[src/rtl/multimode_ff_bank.sv]
// Bank of WIDTH flip-flops with a shared run-time mode (D/T/SR/JK) and
// illegal-SR detection with a pulse, a sticky flag and a saturating counter.

module multimode_ff_lane #(
  parameter int       SR_POLICY = 0,
  parameter bit       RESET_BIT = 1'b0
) (
  input  logic       i_clk,
  input  logic       i_reset,
  input  logic       i_en,
  input  logic [1:0] i_mode,
  input  logic       i_a,
  input  logic       i_b,
  output logic       o_q,
  output logic       o_qn
);
  logic r_q, r_qn, w_nxt, w_sr11;

  // Resolution of S=R=1; always a defined value, never X.
  always_comb begin
    w_sr11 = r_q;
    case (SR_POLICY)
      1:       w_sr11 = 1'b0;
      2:       w_sr11 = 1'b1;
      default: w_sr11 = r_q;
    endcase
  end

  always_comb begin
    w_nxt = r_q;
    case (i_mode)
      2'b00: w_nxt = i_a;
      2'b01: w_nxt = r_q ^ i_a;
      2'b10: case ({i_a, i_b})
               2'b01:   w_nxt = 1'b0;
               2'b10:   w_nxt = 1'b1;
               2'b11:   w_nxt = w_sr11;
               default: w_nxt = r_q;
             endcase
      default: case ({i_a, i_b})
               2'b01:   w_nxt = 1'b0;
               2'b10:   w_nxt = 1'b1;
               2'b11:   w_nxt = ~r_q;
               default: w_nxt = r_q;
             endcase
    endcase
  end

  // qn is its own flop loaded with the complement so it never skews from q.
  always_ff @(posedge i_clk) begin
    if (i_reset) begin
      r_q  <= RESET_BIT;
      r_qn <= ~RESET_BIT;
    end else if (i_en) begin
      r_q  <= w_nxt;
      r_qn <= ~w_nxt;
    end
  end

  assign o_q  = r_q;
  assign o_qn = r_qn;
endmodule

module multimode_ff_bank #(
  parameter int               WIDTH     = 8,
  parameter logic [WIDTH-1:0] RESET_VAL = '0,
  parameter int               SR_POLICY = 0,
  parameter int               CNT_W     = 4
) (
  input  logic             i_clk,
  input  logic             i_reset,
  input  logic             i_en,
  input  logic [1:0]       i_mode,
  input  logic [WIDTH-1:0] i_a,
  input  logic [WIDTH-1:0] i_b,
  input  logic             i_clr_err,
  output logic [WIDTH-1:0] o_q,
  output logic [WIDTH-1:0] o_qn,
  output logic             o_illegal,
  output logic             o_illegal_sticky,
  output logic [CNT_W-1:0] o_illegal_cnt
);
  localparam logic [CNT_W-1:0] CNT_MAX = {CNT_W{1'b1}};

  logic             w_event;
  logic             r_illegal, r_sticky;
  logic [CNT_W-1:0] r_cnt;

  genvar g;
  generate
    for (g = 0; g < WIDTH; g++) begin : g_lane
      multimode_ff_lane #(
        .SR_POLICY (SR_POLICY),
        .RESET_BIT (RESET_VAL[g])
      ) u_lane (
        .i_clk   (i_clk),
        .i_reset (i_reset),
        .i_en    (i_en),
        .i_mode  (i_mode),
        .i_a     (i_a[g]),
        .i_b     (i_b[g]),
        .o_q     (o_q[g]),
        .o_qn    (o_qn[g])
      );
    end
  endgenerate

  // One event per cycle no matter how many channels collide.
  assign w_event = i_en & (i_mode == 2'b10) & (|(i_a & i_b));

  always_ff @(posedge i_clk) begin
    if (i_reset) begin
      r_illegal <= 1'b0;
      r_sticky  <= 1'b0;
      r_cnt     <= '0;
    end else begin
      r_illegal <= w_event;
      if (w_event) begin
        r_sticky <= 1'b1;
        if (i_clr_err)             r_cnt <= CNT_W'(1);
        else if (r_cnt != CNT_MAX) r_cnt <= r_cnt + CNT_W'(1);
      end else if (i_clr_err) begin
        r_sticky <= 1'b0;
        r_cnt    <= '0;
      end
    end
  end

  assign o_illegal        = r_illegal;
  assign o_illegal_sticky = r_sticky;
  assign o_illegal_cnt    = r_cnt;
endmodule

[config.mk]
export PLATFORM = ihp-sg13g2
export DESIGN_NAME = multimode_ff_bank
export DESIGN_NICKNAME = d
export VERILOG_FILES = /design/src/rtl/multimode_ff_bank.sv
export SDC_FILE = /design/constraint.sdc
export NUM_CORES = 1
export LEC_CHECK = 0
export ABC_AREA = 1
export ABC_CLOCK_PERIOD_IN_PS = 800
export BUFFER_PORTS_ARGS = -buffer_cell sg13g2_buf_2
export CORE_MARGIN = 25
export CORE_UTILIZATION = 45
export DETAILED_ROUTE_END_ITERATION = 10
export PLACE_DENSITY = 0.68
export SETUP_SLACK_MARGIN = 0.5
export SKIP_CTS_REPAIR_TIMING = 1
export SLEW_MARGIN = 20
export SYNTH_ARGS = -nofsm -noshare
export SYNTH_HDL_FRONTEND = slang
export SYNTH_HIERARCHICAL = 1
export SYNTH_SLANG_ARGS = --single-unit
export TNS_END_PERCENT = 5
[constraint.sdc]
create_clock -name i_clk -period 0.8 [get_ports i_clk]
set_clock_uncertainty 0.05 [all_clocks]
set_input_delay 0.08 -clock i_clk [delete_from_list [all_inputs] [get_ports i_clk]]
set_output_delay 0.08 -clock i_clk [all_outputs]
set_load 0.1 [all_outputs]
==> results.json, run 1 <==
{
  "initial_core_util": 0.474,
  "grt_setup_unrepaired": "true",
  "post_synth_cell_types": 19,
  "violations": "negative setup slack",
  "drtAntennaViolNets": 0,
  "tap_cells": 0,
  "dominantRegCellSynth": "dfrbpq_1",
  "status": "complete, but fails checks",
  "worstSetupStartpointType": "register",
  "yosysMostFrequentCell": "nand2_2",
  "ys_top_cells_by_count": "nand2_2 (67), nand2_1 (23), dfrbpq_1 (22), a21oi_2 (16), nand2b_1 (16)",
  "timing.critical_path.fanout_max": 5,
  "synthesis.instances": 227,
  "synth_area_leader_cell": "dfrbpq_1",
  "die_height_um": 133,
  "crit_path_cell_trace": "buf_4 -> xor2_1 -> nand4_1 -> a21oi_1",
  "slowest_cp_cell": "dfrbpq_2",
  "routabilityCongestion": 0.501,
  "number_of_antenna_violations_at_the_first_check_in_global_routing": 0,
  "worstHoldPathType": "in2reg",
  "maxCapViolCount": 0,
  "final_design_area_no_fill_um2": 4810,
  "total_power_uw": 2970,
  "clk_latency_ns": 0.19,
  "grt_first_pass_wirelength_um": 9450,
  "setup_slack_ns": -0.00270,
  "finalSetupViolations": 1,
  "layout_worst_path_cycle_share": 1.00,
  "gr-usage-metal3": 0.0757,
  "seq_area_frac_synth": 0.347,
  "worst-endpoint-required_ns": 0.82,
  "global_route.usage.metal2": 0.120,
  "clock.fmax_mhz": 1250,
  "post-route-min-period_ns": 0.803,
  "number_of_i_o_port_buffers": 43,
  "cts_htree_levels": 2,
  "cts_root_buf": "buf_4",
  "io_pins": 44,
  "global_route_usage_sum": 0.0476,
  "cts_made_buffers": 5,
  "number_of_iterations_in_the_first_detailed_routing_pass": 4,
  "flow.area_growth_from_synthesis_pct": 55.0,
  "postRouteWirelength_um": 6540,
  "globalRouteOverflowTotal": 0,
  "grt_pass1_vias": 1605,
  "largest_net_degree_at_the_start_of_global_routing": 9,
  "drv_fanout": 0,
  "vdd_ir_drop_max_mv": 8.23,
  "yosys_register_bits": 22,
  "cts.sink_count": 22,
  "drive_above_1_share": 0.611,
  "wl_per_cell_um": 20.2,
  "critPathBufInv": 1,
  "path_delay_family": "flip-flops",
  "drc": 0,
  "crit_arrival_ns": 0.83,
  "yosysWarningCount": 11,
  "timing_max_transition_violations_final": 0,
  "cts_max_path_buffers": 2,
  "design.die.area_um2": 17700,
  "placement_rows": 21,
  "final_hold_fails": 0,
  "global_route.peak_usage_layer": "Metal2",
  "power_density_nw_per_um2": 617,
  "nets": 345,
  "timing.setup.tns_ns": -0.00270,
  "worst_setup_path_end_kind": "register",
  "critical_setup_path_kind": "reg2reg",
  "dp_hpwl_um": 4850,
  "die_w_um": 133,
  "tritoncts_clock_tree": "built",
  "antennaDiodeCount": 0,
  "crit_path_max_incr_delay_ns": 0.20,
  "worstMarginPinSlew_ns": 0.127,
  "clk_pin_slew_worst_paths_ns": 0.05,
  "routed_via_density": 4.92,
  "core-area_um2": 6550,
  "syn-cell-area_um2": 3100,
  "dpl_cell_area_um2": 3910,
  "dr_total_vias": 1595,
  "r2r_setup_slack_ns": -0.003,
  "drt_first_iter_violations": 50,
  "syn_area_per_cell_um2": 13.7,
  "slew_headroom": 0.949,
  "leakage_uw": 0.160,
  "netlist_top_cells_area": "dfrbpq_1 (35%), nand2_2 (23%), a21oi_2 (7.5%)",
  "globalRoutemetal4Util": 0,
  "yosysTopAreaCellShare": 0.347
}
==> worst reg2reg max path: cells and delay by family (launching register included) <==
family | cells | stage delay (ns)
buffers and inverters | 1 | 0.11
AOI/OAI and AO/OA | 1 | 0.09
xor gates and xnor gates | 1 | 0.11
DFF | 1 | 0.20
and+or+nand+nor | 1 | 0.12
==> logic make-up (layout without fill, tap and decap cells) <==
family,Yosys count,after routing,synth area share
AOI/OAI and AO/OA,31,31,0.119
xor gates and xnor gates,1,1,0.00468
DFF,22,22,0.347
buffers and inverters,27,111,0.0660
other,9,22,0.0210
and+or+nand+nor,137,137,0.442
==> final timing paths <==
| path | start | depth (start not counted) | to |
|---|---|---|---|
| hold reg to reg | o_illegal_sticky$_SDFFE_PP0P_ | 2 | o_illegal_sticky$_SDFFE_PP0P_ |
| setup / recovery | o_illegal_cnt[0]$_SDFFE_PP0P_ | 4 | o_illegal_cnt[1]$_SDFFE_PP0P_ |
| setup reg to reg | o_illegal_cnt[0]$_SDFFE_PP0P_ | 4 | o_illegal_cnt[1]$_SDFFE_PP0P_ |
| hold / removal | i_reset | 2 | o_illegal_cnt[1]$_SDFFE_PP0P_ |
==> routing by layer <==
layer / part of all wire / up-vias / wire (um)
Metal1: - / 892 / -
Metal2: 0.58 / 683 / 3780
Metal3: 0.41 / 20 / 2660
Metal4: 0.015 / 0 / 98
Metal5: 0 / - / 0
==> through the flow <==
step	std cells	setup slack (ns)	util	hold slack, ns
floorplan	240	-0.121	-	0.0798
global placement	314	-0.00572	0.596	0.212
detailed placement	314	-0.0218	0.596	0.217
CTS	322	-0.0511	0.610	0.00723
global route	324	-0.0845	0.734	0.0130
finish	324	-0.00270	0.734	0.0124
==> placed cells by master (no fill, tap or decap), types with 2 or more instances in the layout <==
cell type   n
nand2_2    71
buf_2      24
buf_1      22
tiehi      22
dfrbpq_2   20
nand2_1    19
buf_16     19
a21oi_2    18
nand2b_1   16
inv_1      13
nand3_1    13
a21oi_1    12
buf_4      11
inv_2       8
inv_4       8
nand2b_2    8
buf_8       6
nor2_2      4
nor2b_1     2
nor2_1      2
dfrbpq_1    2
==> state kept, by name, indices dropped and copies added (netlist names) <==
| name | flops |
|---|---|
| o_illegal_cnt | 4 |
| o_illegal_sticky | 1 |
| g_lane.u_lane/o_q | 8 |
| o_illegal | 1 |
| g_lane.u_lane/o_qn | 8 |
==> where the power goes <==
group / total (uW) / switching [uW] / internal (uW)
sequential: 1590 / 54.6 / 1530
clock: 510 / 258 / 252
combinational: 871 / 465 / 406
==> cell type report <==
type | count | area (um^2)
multi-input cells | 169 | 1780
flip-flops and latches | 22 | 1110
repair buffers | 76 | 1460
fillers | 311 | 1740
tie cells | 22 | 160
inverters | 27 | 205
clock buffers | 6 | 79.8
clock inverters | 2 | 10.9
(Power assumes the default switching activity.)
==> run 2: changes to the inputs <==
BUFFER_PORTS_ARGS = -buffer_cell sg13g2_buf_1   (was -buffer_cell sg13g2_buf_2)
CAP_MARGIN = 20   (was not set)
CORE_MARGIN = 17   (was 25)
==> results.json, run 2 (synthesized netlist as in run 1, its figures left out) <==
{
  "drive_above_1_share": 0.563,
  "worst_reg2reg_endpoint": "o_illegal_cnt[2]$_SDFFE_PP0P_",
  "hold-path-cell-count": 2,
  "antennaDiodeCount": 0,
  "clock_power_share": 0.174,
  "cts_htree_levels": 2,
  "worstHoldPathType": "in2reg",
  "tritoncts_clock_tree": "built",
  "dr_total_vias": 1576,
  "placement_rows": 21,
  "wl_per_cell_um": 18.0,
  "grt_first_pass_wirelength_um": 8910,
  "number_of_i_o_port_buffers": 43,
  "grt_setup_unrepaired": "true",
  "maxCapViolCount": 0,
  "global_route.peak_usage_layer": "Metal2",
  "flow.area_growth_from_synthesis_pct": 57.9,
  "cellInternalPower_uw": 2200,
  "hold_path_startpoint": "i_reset",
  "layout_commonest_cell": "nand2_2",
  "finalSetupViolations": 0,
  "timing.critical_path.fanout_max": 3,
  "timing_max_transition_violations_final": 0,
  "vdd_ir_drop_max_mv": 6.87,
  "power_density_nw_per_um2": 609,
  "postLayoutCoreUtil": 0.748,
  "layout_common_cells": "nand2_2 (71), buf_1 (40), dfrbpq_2 (22), tiehi (22), buf_16 (21)",
  "drv_fanout": 0,
  "global_route_usage_sum": 0.0566,
  "post-route-min-period_ns": 0.780,
  "nets": 348,
  "core-area_um2": 6550,
  "global_route.usage.metal2": 0.135,
  "worst-r2r-cell-count": 5,
  "die_height_um": 117,
  "cts.sink_count": 22,
  "worst_setup_path_end_kind": "register",
  "io_pins": 44,
  "worst-endpoint-required_ns": 0.82,
  "switching_share": 0.263,
  "globalRouteOverflowTotal": 0,
  "grt_pass1_vias": 1615,
  "leakage_uw": 0.158,
  "design.die.area_um2": 13700,
  "gr-usage-metal3": 0.0964,
  "crit_arrival_ns": 0.80,
  "drt_first_iter_violations": 28,
  "postRouteWirelength_um": 5890,
  "slew_headroom": 0.937,
  "number_of_antenna_violations_at_the_first_check_in_global_routing": 0,
  "routed_via_density": 4.82,
  "cts_max_path_buffers": 2,
  "cts_root_buf": "buf_4",
  "r2r_setup_slack_ns": 0.02,
  "drc": 0,
  "clk_pin_slew_worst_paths_ns": 0.05,
  "finalHoldWorstSlack_ns": 0.0704,
  "initial_core_util": 0.474,
  "cts_made_buffers": 5,
  "number_of_iterations_in_the_first_detailed_routing_pass": 4,
  "reg2reg_from": "o_illegal_cnt[1]$_SDFFE_PP0P_",
  "combPwrFrac": 0.293,
  "worstSetupStartpointType": "register",
  "min_to": "o_illegal$_SDFF_PP0_",
  "critical_setup_path_kind": "reg2reg",
  "status": "finished clean",
  "clock.fmax_mhz": 1280,
  "final_hold_fails": 0,
  "globalRoutemetal4Util": 0,
  "tap_cells": 0,
  "drtAntennaViolNets": 0,
  "routabilityCongestion": 0.473,
  "total_switching_power_uw": 783,
  "clk_latency_ns": 0.19,
  "power.share.sequential": 0.533,
  "layout_worst_path_cycle_share": 0.975,
  "worstMarginPinSlew_ns": 0.157,
  "die_w_um": 117,
  "largest_net_degree_at_the_start_of_global_routing": 9,
  "dp_hpwl_um": 4550
}
==> run 2: cell types whose count changed in the layout (fill, tap and decap cells not counted), sizes merged <==
cell / delta
buf: +3
==> run 2: power by group through the flow <==
stage          clock network (uW)  logic, uW  registers [uW]
3_5_place_dp                    0        710            1570
2_1_floorplan                   0        254            1760
5_1_grt                       579        926            1590
3_3_place_gp                    0        702            1570
4_1_cts                       534        712            1550
6_report                      520        874            1590
==> run 2: how the worst max path moves through the flow <==
stage	startpoint	end	slack, ns
global placement	i_mode[0]	g_lane[6].u_lane/o_qn$_SDFFE_PP1P_	-0.07
finish	o_illegal_cnt[1]$_SDFFE_PP0P_	o_illegal_cnt[2]$_SDFFE_PP0P_	0.02
global route	o_illegal_cnt[1]$_SDFFE_PP0P_	o_illegal_cnt[0]$_SDFFE_PP0P_	-0.03
floorplan	o_illegal_cnt[0]$_SDFFE_PP0P_	o_illegal_cnt[1]$_SDFFE_PP0P_	-0.12
CTS	o_illegal_cnt[2]$_SDFFE_PP0P_	o_illegal_cnt[2]	0.0005
detailed placement	i_mode[0]	g_lane[3].u_lane/o_qn$_SDFFE_PP1P_	-0.11
==> run 2: cell type report <==
type                    instances  area, um^2
clock buffers                   6        79.8
clock inverters                 2        10.9
fillers                       290        1650
inverters                      27         205
multi-input cells             169        1780
flip-flops and latches         22        1120
tie cells                      22         160
repair buffers                 79        1550
==> run 2: per-stage QoR <==
step	power, uW	instances	instance area (um^2)	setup WS (ns)	TNS [ns]
floorplan	2010	240	3220	-0.121	-0.750
CTS	2800	326	4180	0.000533	0
global placement	2270	318	4090	-0.0724	-0.949
detailed placement	2280	318	4090	-0.105	-1.24
finish	2980	327	4900	0.0202	0
global route	3100	327	4900	-0.0318	-0.0829
==> run 2: routing by layer <==
metal | wire length (um) | part of all wire
Metal5 | 0 | 0
Metal4 | 57 | 0.0097
Metal3 | 2520 | 0.43
Metal2 | 3310 | 0.56
==> run 2: worst max-delay path: stages (launching register included) <==
cell	delay (ns)
dfrbpq_2	0.21
buf_2	0.09
nand3_1	0.09
a21oi_1	0.09
nand2_1	0.07
a21oi_1	0.07
==> run 3: changes to the inputs <==
CORE_MARGIN = 22   (was 17)
==> results.json, run 3 (synthesized netlist as in run 1, its figures left out) <==
{
  "power_density_nw_per_um2": 610,
  "clk_pin_slew_worst_paths_ns": 0.05,
  "worst-endpoint-required_ns": 0.82,
  "global_route_usage_sum": 0.0533,
  "grt_setup_unrepaired": "true",
  "routabilityCongestion": 0.490,
  "core-area_um2": 6550,
  "post-route-min-period_ns": 0.815,
  "cts.sink_count": 22,
  "tritoncts_clock_tree": "built",
  "worst_reg2reg_endpoint": "o_illegal_cnt[0]$_SDFFE_PP0P_",
  "drt_first_iter_violations": 66,
  "timing_max_transition_violations_final": 0,
  "violations": "negative setup slack",
  "globalRouteOverflowTotal": 0,
  "layout_worst_path_cycle_share": 1.02,
  "critical_path.endpoint": "o_illegal_cnt[0]$_SDFFE_PP0P_",
  "design.die.area_um2": 16100,
  "r2r_setup_slack_ns": -0.01,
  "vdd_ir_drop_max_mv": 6.78,
  "number_of_iterations_in_the_first_detailed_routing_pass": 4,
  "final_hold_fails": 0,
  "layout_common_cells": "nand2_2 (70), buf_1 (44), tiehi (22), buf_16 (22), dfrbpq_2 (21)",
  "metal4_length_um": 66,
  "drtAntennaViolNets": 0,
  "leakage_uw": 0.156,
  "antennaDiodeCount": 0,
  "flow.area_growth_from_synthesis_pct": 58.4,
  "drc": 0,
  "io_pins": 44,
  "number_of_i_o_port_buffers": 43,
  "drive_above_1_share": 0.549,
  "maxCapViolCount": 0,
  "cts_htree_levels": 2,
  "clock.fmax_mhz": 1230,
  "nets": 349,
  "detail_route.wirelength.metal2_um": 3750,
  "metal3RoutedLength_um": 2520,
  "cts_made_buffers": 5,
  "die_w_um": 127,
  "crit_path_start": "o_illegal_cnt[0]$_SDFFE_PP0P_",
  "timing.critical_path.fanout_max": 4,
  "finalSetupViolations": 2,
  "wl_per_cell_um": 19.3,
  "dp_slack_ns": -0.0641,
  "placement_rows": 21,
  "worst_setup_path_end_kind": "register",
  "cts_max_path_buffers": 2,
  "dp_hpwl_um": 4870,
  "die_height_um": 127,
  "postRouteWirelength_um": 6340,
  "tap_cells": 0,
  "drv_fanout": 0,
  "cts_root_buf": "buf_4",
  "initial_core_util": 0.474,
  "slew_headroom": 0.941,
  "setup_slack_ns": -0.0148,
  "dr_total_vias": 1576,
  "routed_via_density": 4.80,
  "clk_latency_ns": 0.19,
  "post-place-cells": 318,
  "critical_setup_path_kind": "reg2reg",
  "worstMarginPinSlew_ns": 0.148,
  "number_of_antenna_violations_at_the_first_check_in_global_routing": 0,
  "layout_commonest_cell": "nand2_2",
  "worst-r2r-cell-count": 6,
  "grt_first_pass_wirelength_um": 9390,
  "status": "complete, but fails checks",
  "crit_arrival_ns": 0.83,
  "grt_pass1_vias": 1569,
  "layoutNonFillerInstCount": 328,
  "largest_net_degree_at_the_start_of_global_routing": 9,
  "reg2reg_from": "o_illegal_cnt[0]$_SDFFE_PP0P_",
  "worstSetupStartpointType": "register",
  "worstHoldPathType": "in2reg"
}
==> run 3: area by class of cell <==
type,instances,area (um^2)
multi-input cells,169,1780
fillers,301,1640
repair buffers,80,1570
flip-flops and latches,22,1120
inverters,27,205
tie cells,22,160
clock buffers,6,79.8
clock inverters,2,10.9
==> run 3: worst min path at each step <==
stage | start | endpoint | slack [ns] | cells after the start
floorplan | i_reset | g_lane[0].u_lane/o_q$_SDFFE_PP0P_ | 0.08 | 1
global placement | o_illegal_cnt[3]$_SDFFE_PP0P_ | o_illegal_cnt[3]$_SDFFE_PP0P_ | 0.24 | 2
detailed placement | o_illegal_cnt[3]$_SDFFE_PP0P_ | o_illegal_cnt[3]$_SDFFE_PP0P_ | 0.24 | 2
CTS | i_reset | g_lane[7].u_lane/o_q$_SDFFE_PP0P_ | 0.05 | 2
global route | i_reset | g_lane[7].u_lane/o_q$_SDFFE_PP0P_ | 0.05 | 2
finish | i_reset | g_lane[7].u_lane/o_q$_SDFFE_PP0P_ | 0.05 | 2
==> run 3: metrics by stage <==
stage          utilization  hold slack, ns  TNS, ns  power, uW  cell area, um^2
2_1_floorplan            -          0.0798   -0.750       2010             3220
6_report             0.750          0.0489  -0.0253       3000             4920
3_3_place_gp         0.621           0.244   -0.258       2270             4070
3_5_place_dp         0.621           0.244   -0.545       2280             4070
4_1_cts              0.635          0.0464  -0.0449       2810             4160
5_1_grt              0.750          0.0531   -0.222       3110             4920
==> run 3: routing by layer <==
layer	vias to the layer above	share of wire	track usage
Metal3	10	0.40	0.0746
Metal4	0	0.010	0
Metal5	-	0	0
Metal2	668	0.59	0.148
Metal1	898	-	-
==> run 3: report_power, final <==
group / switching [uW] / internal, uW
Sequential: 55.6 / 1530
Clock: 276 / 252
Combinational: 463 / 421
==> run 3: critical path, cell delays in order, from the launching register on <==
cell and delay, ns:
dfrbpq_2 0.22, nand2_2 0.07, nor2_2 0.06, nand2_1 0.06
nand3_1 0.07, nand3_1 0.09, a21oi_1 0.08
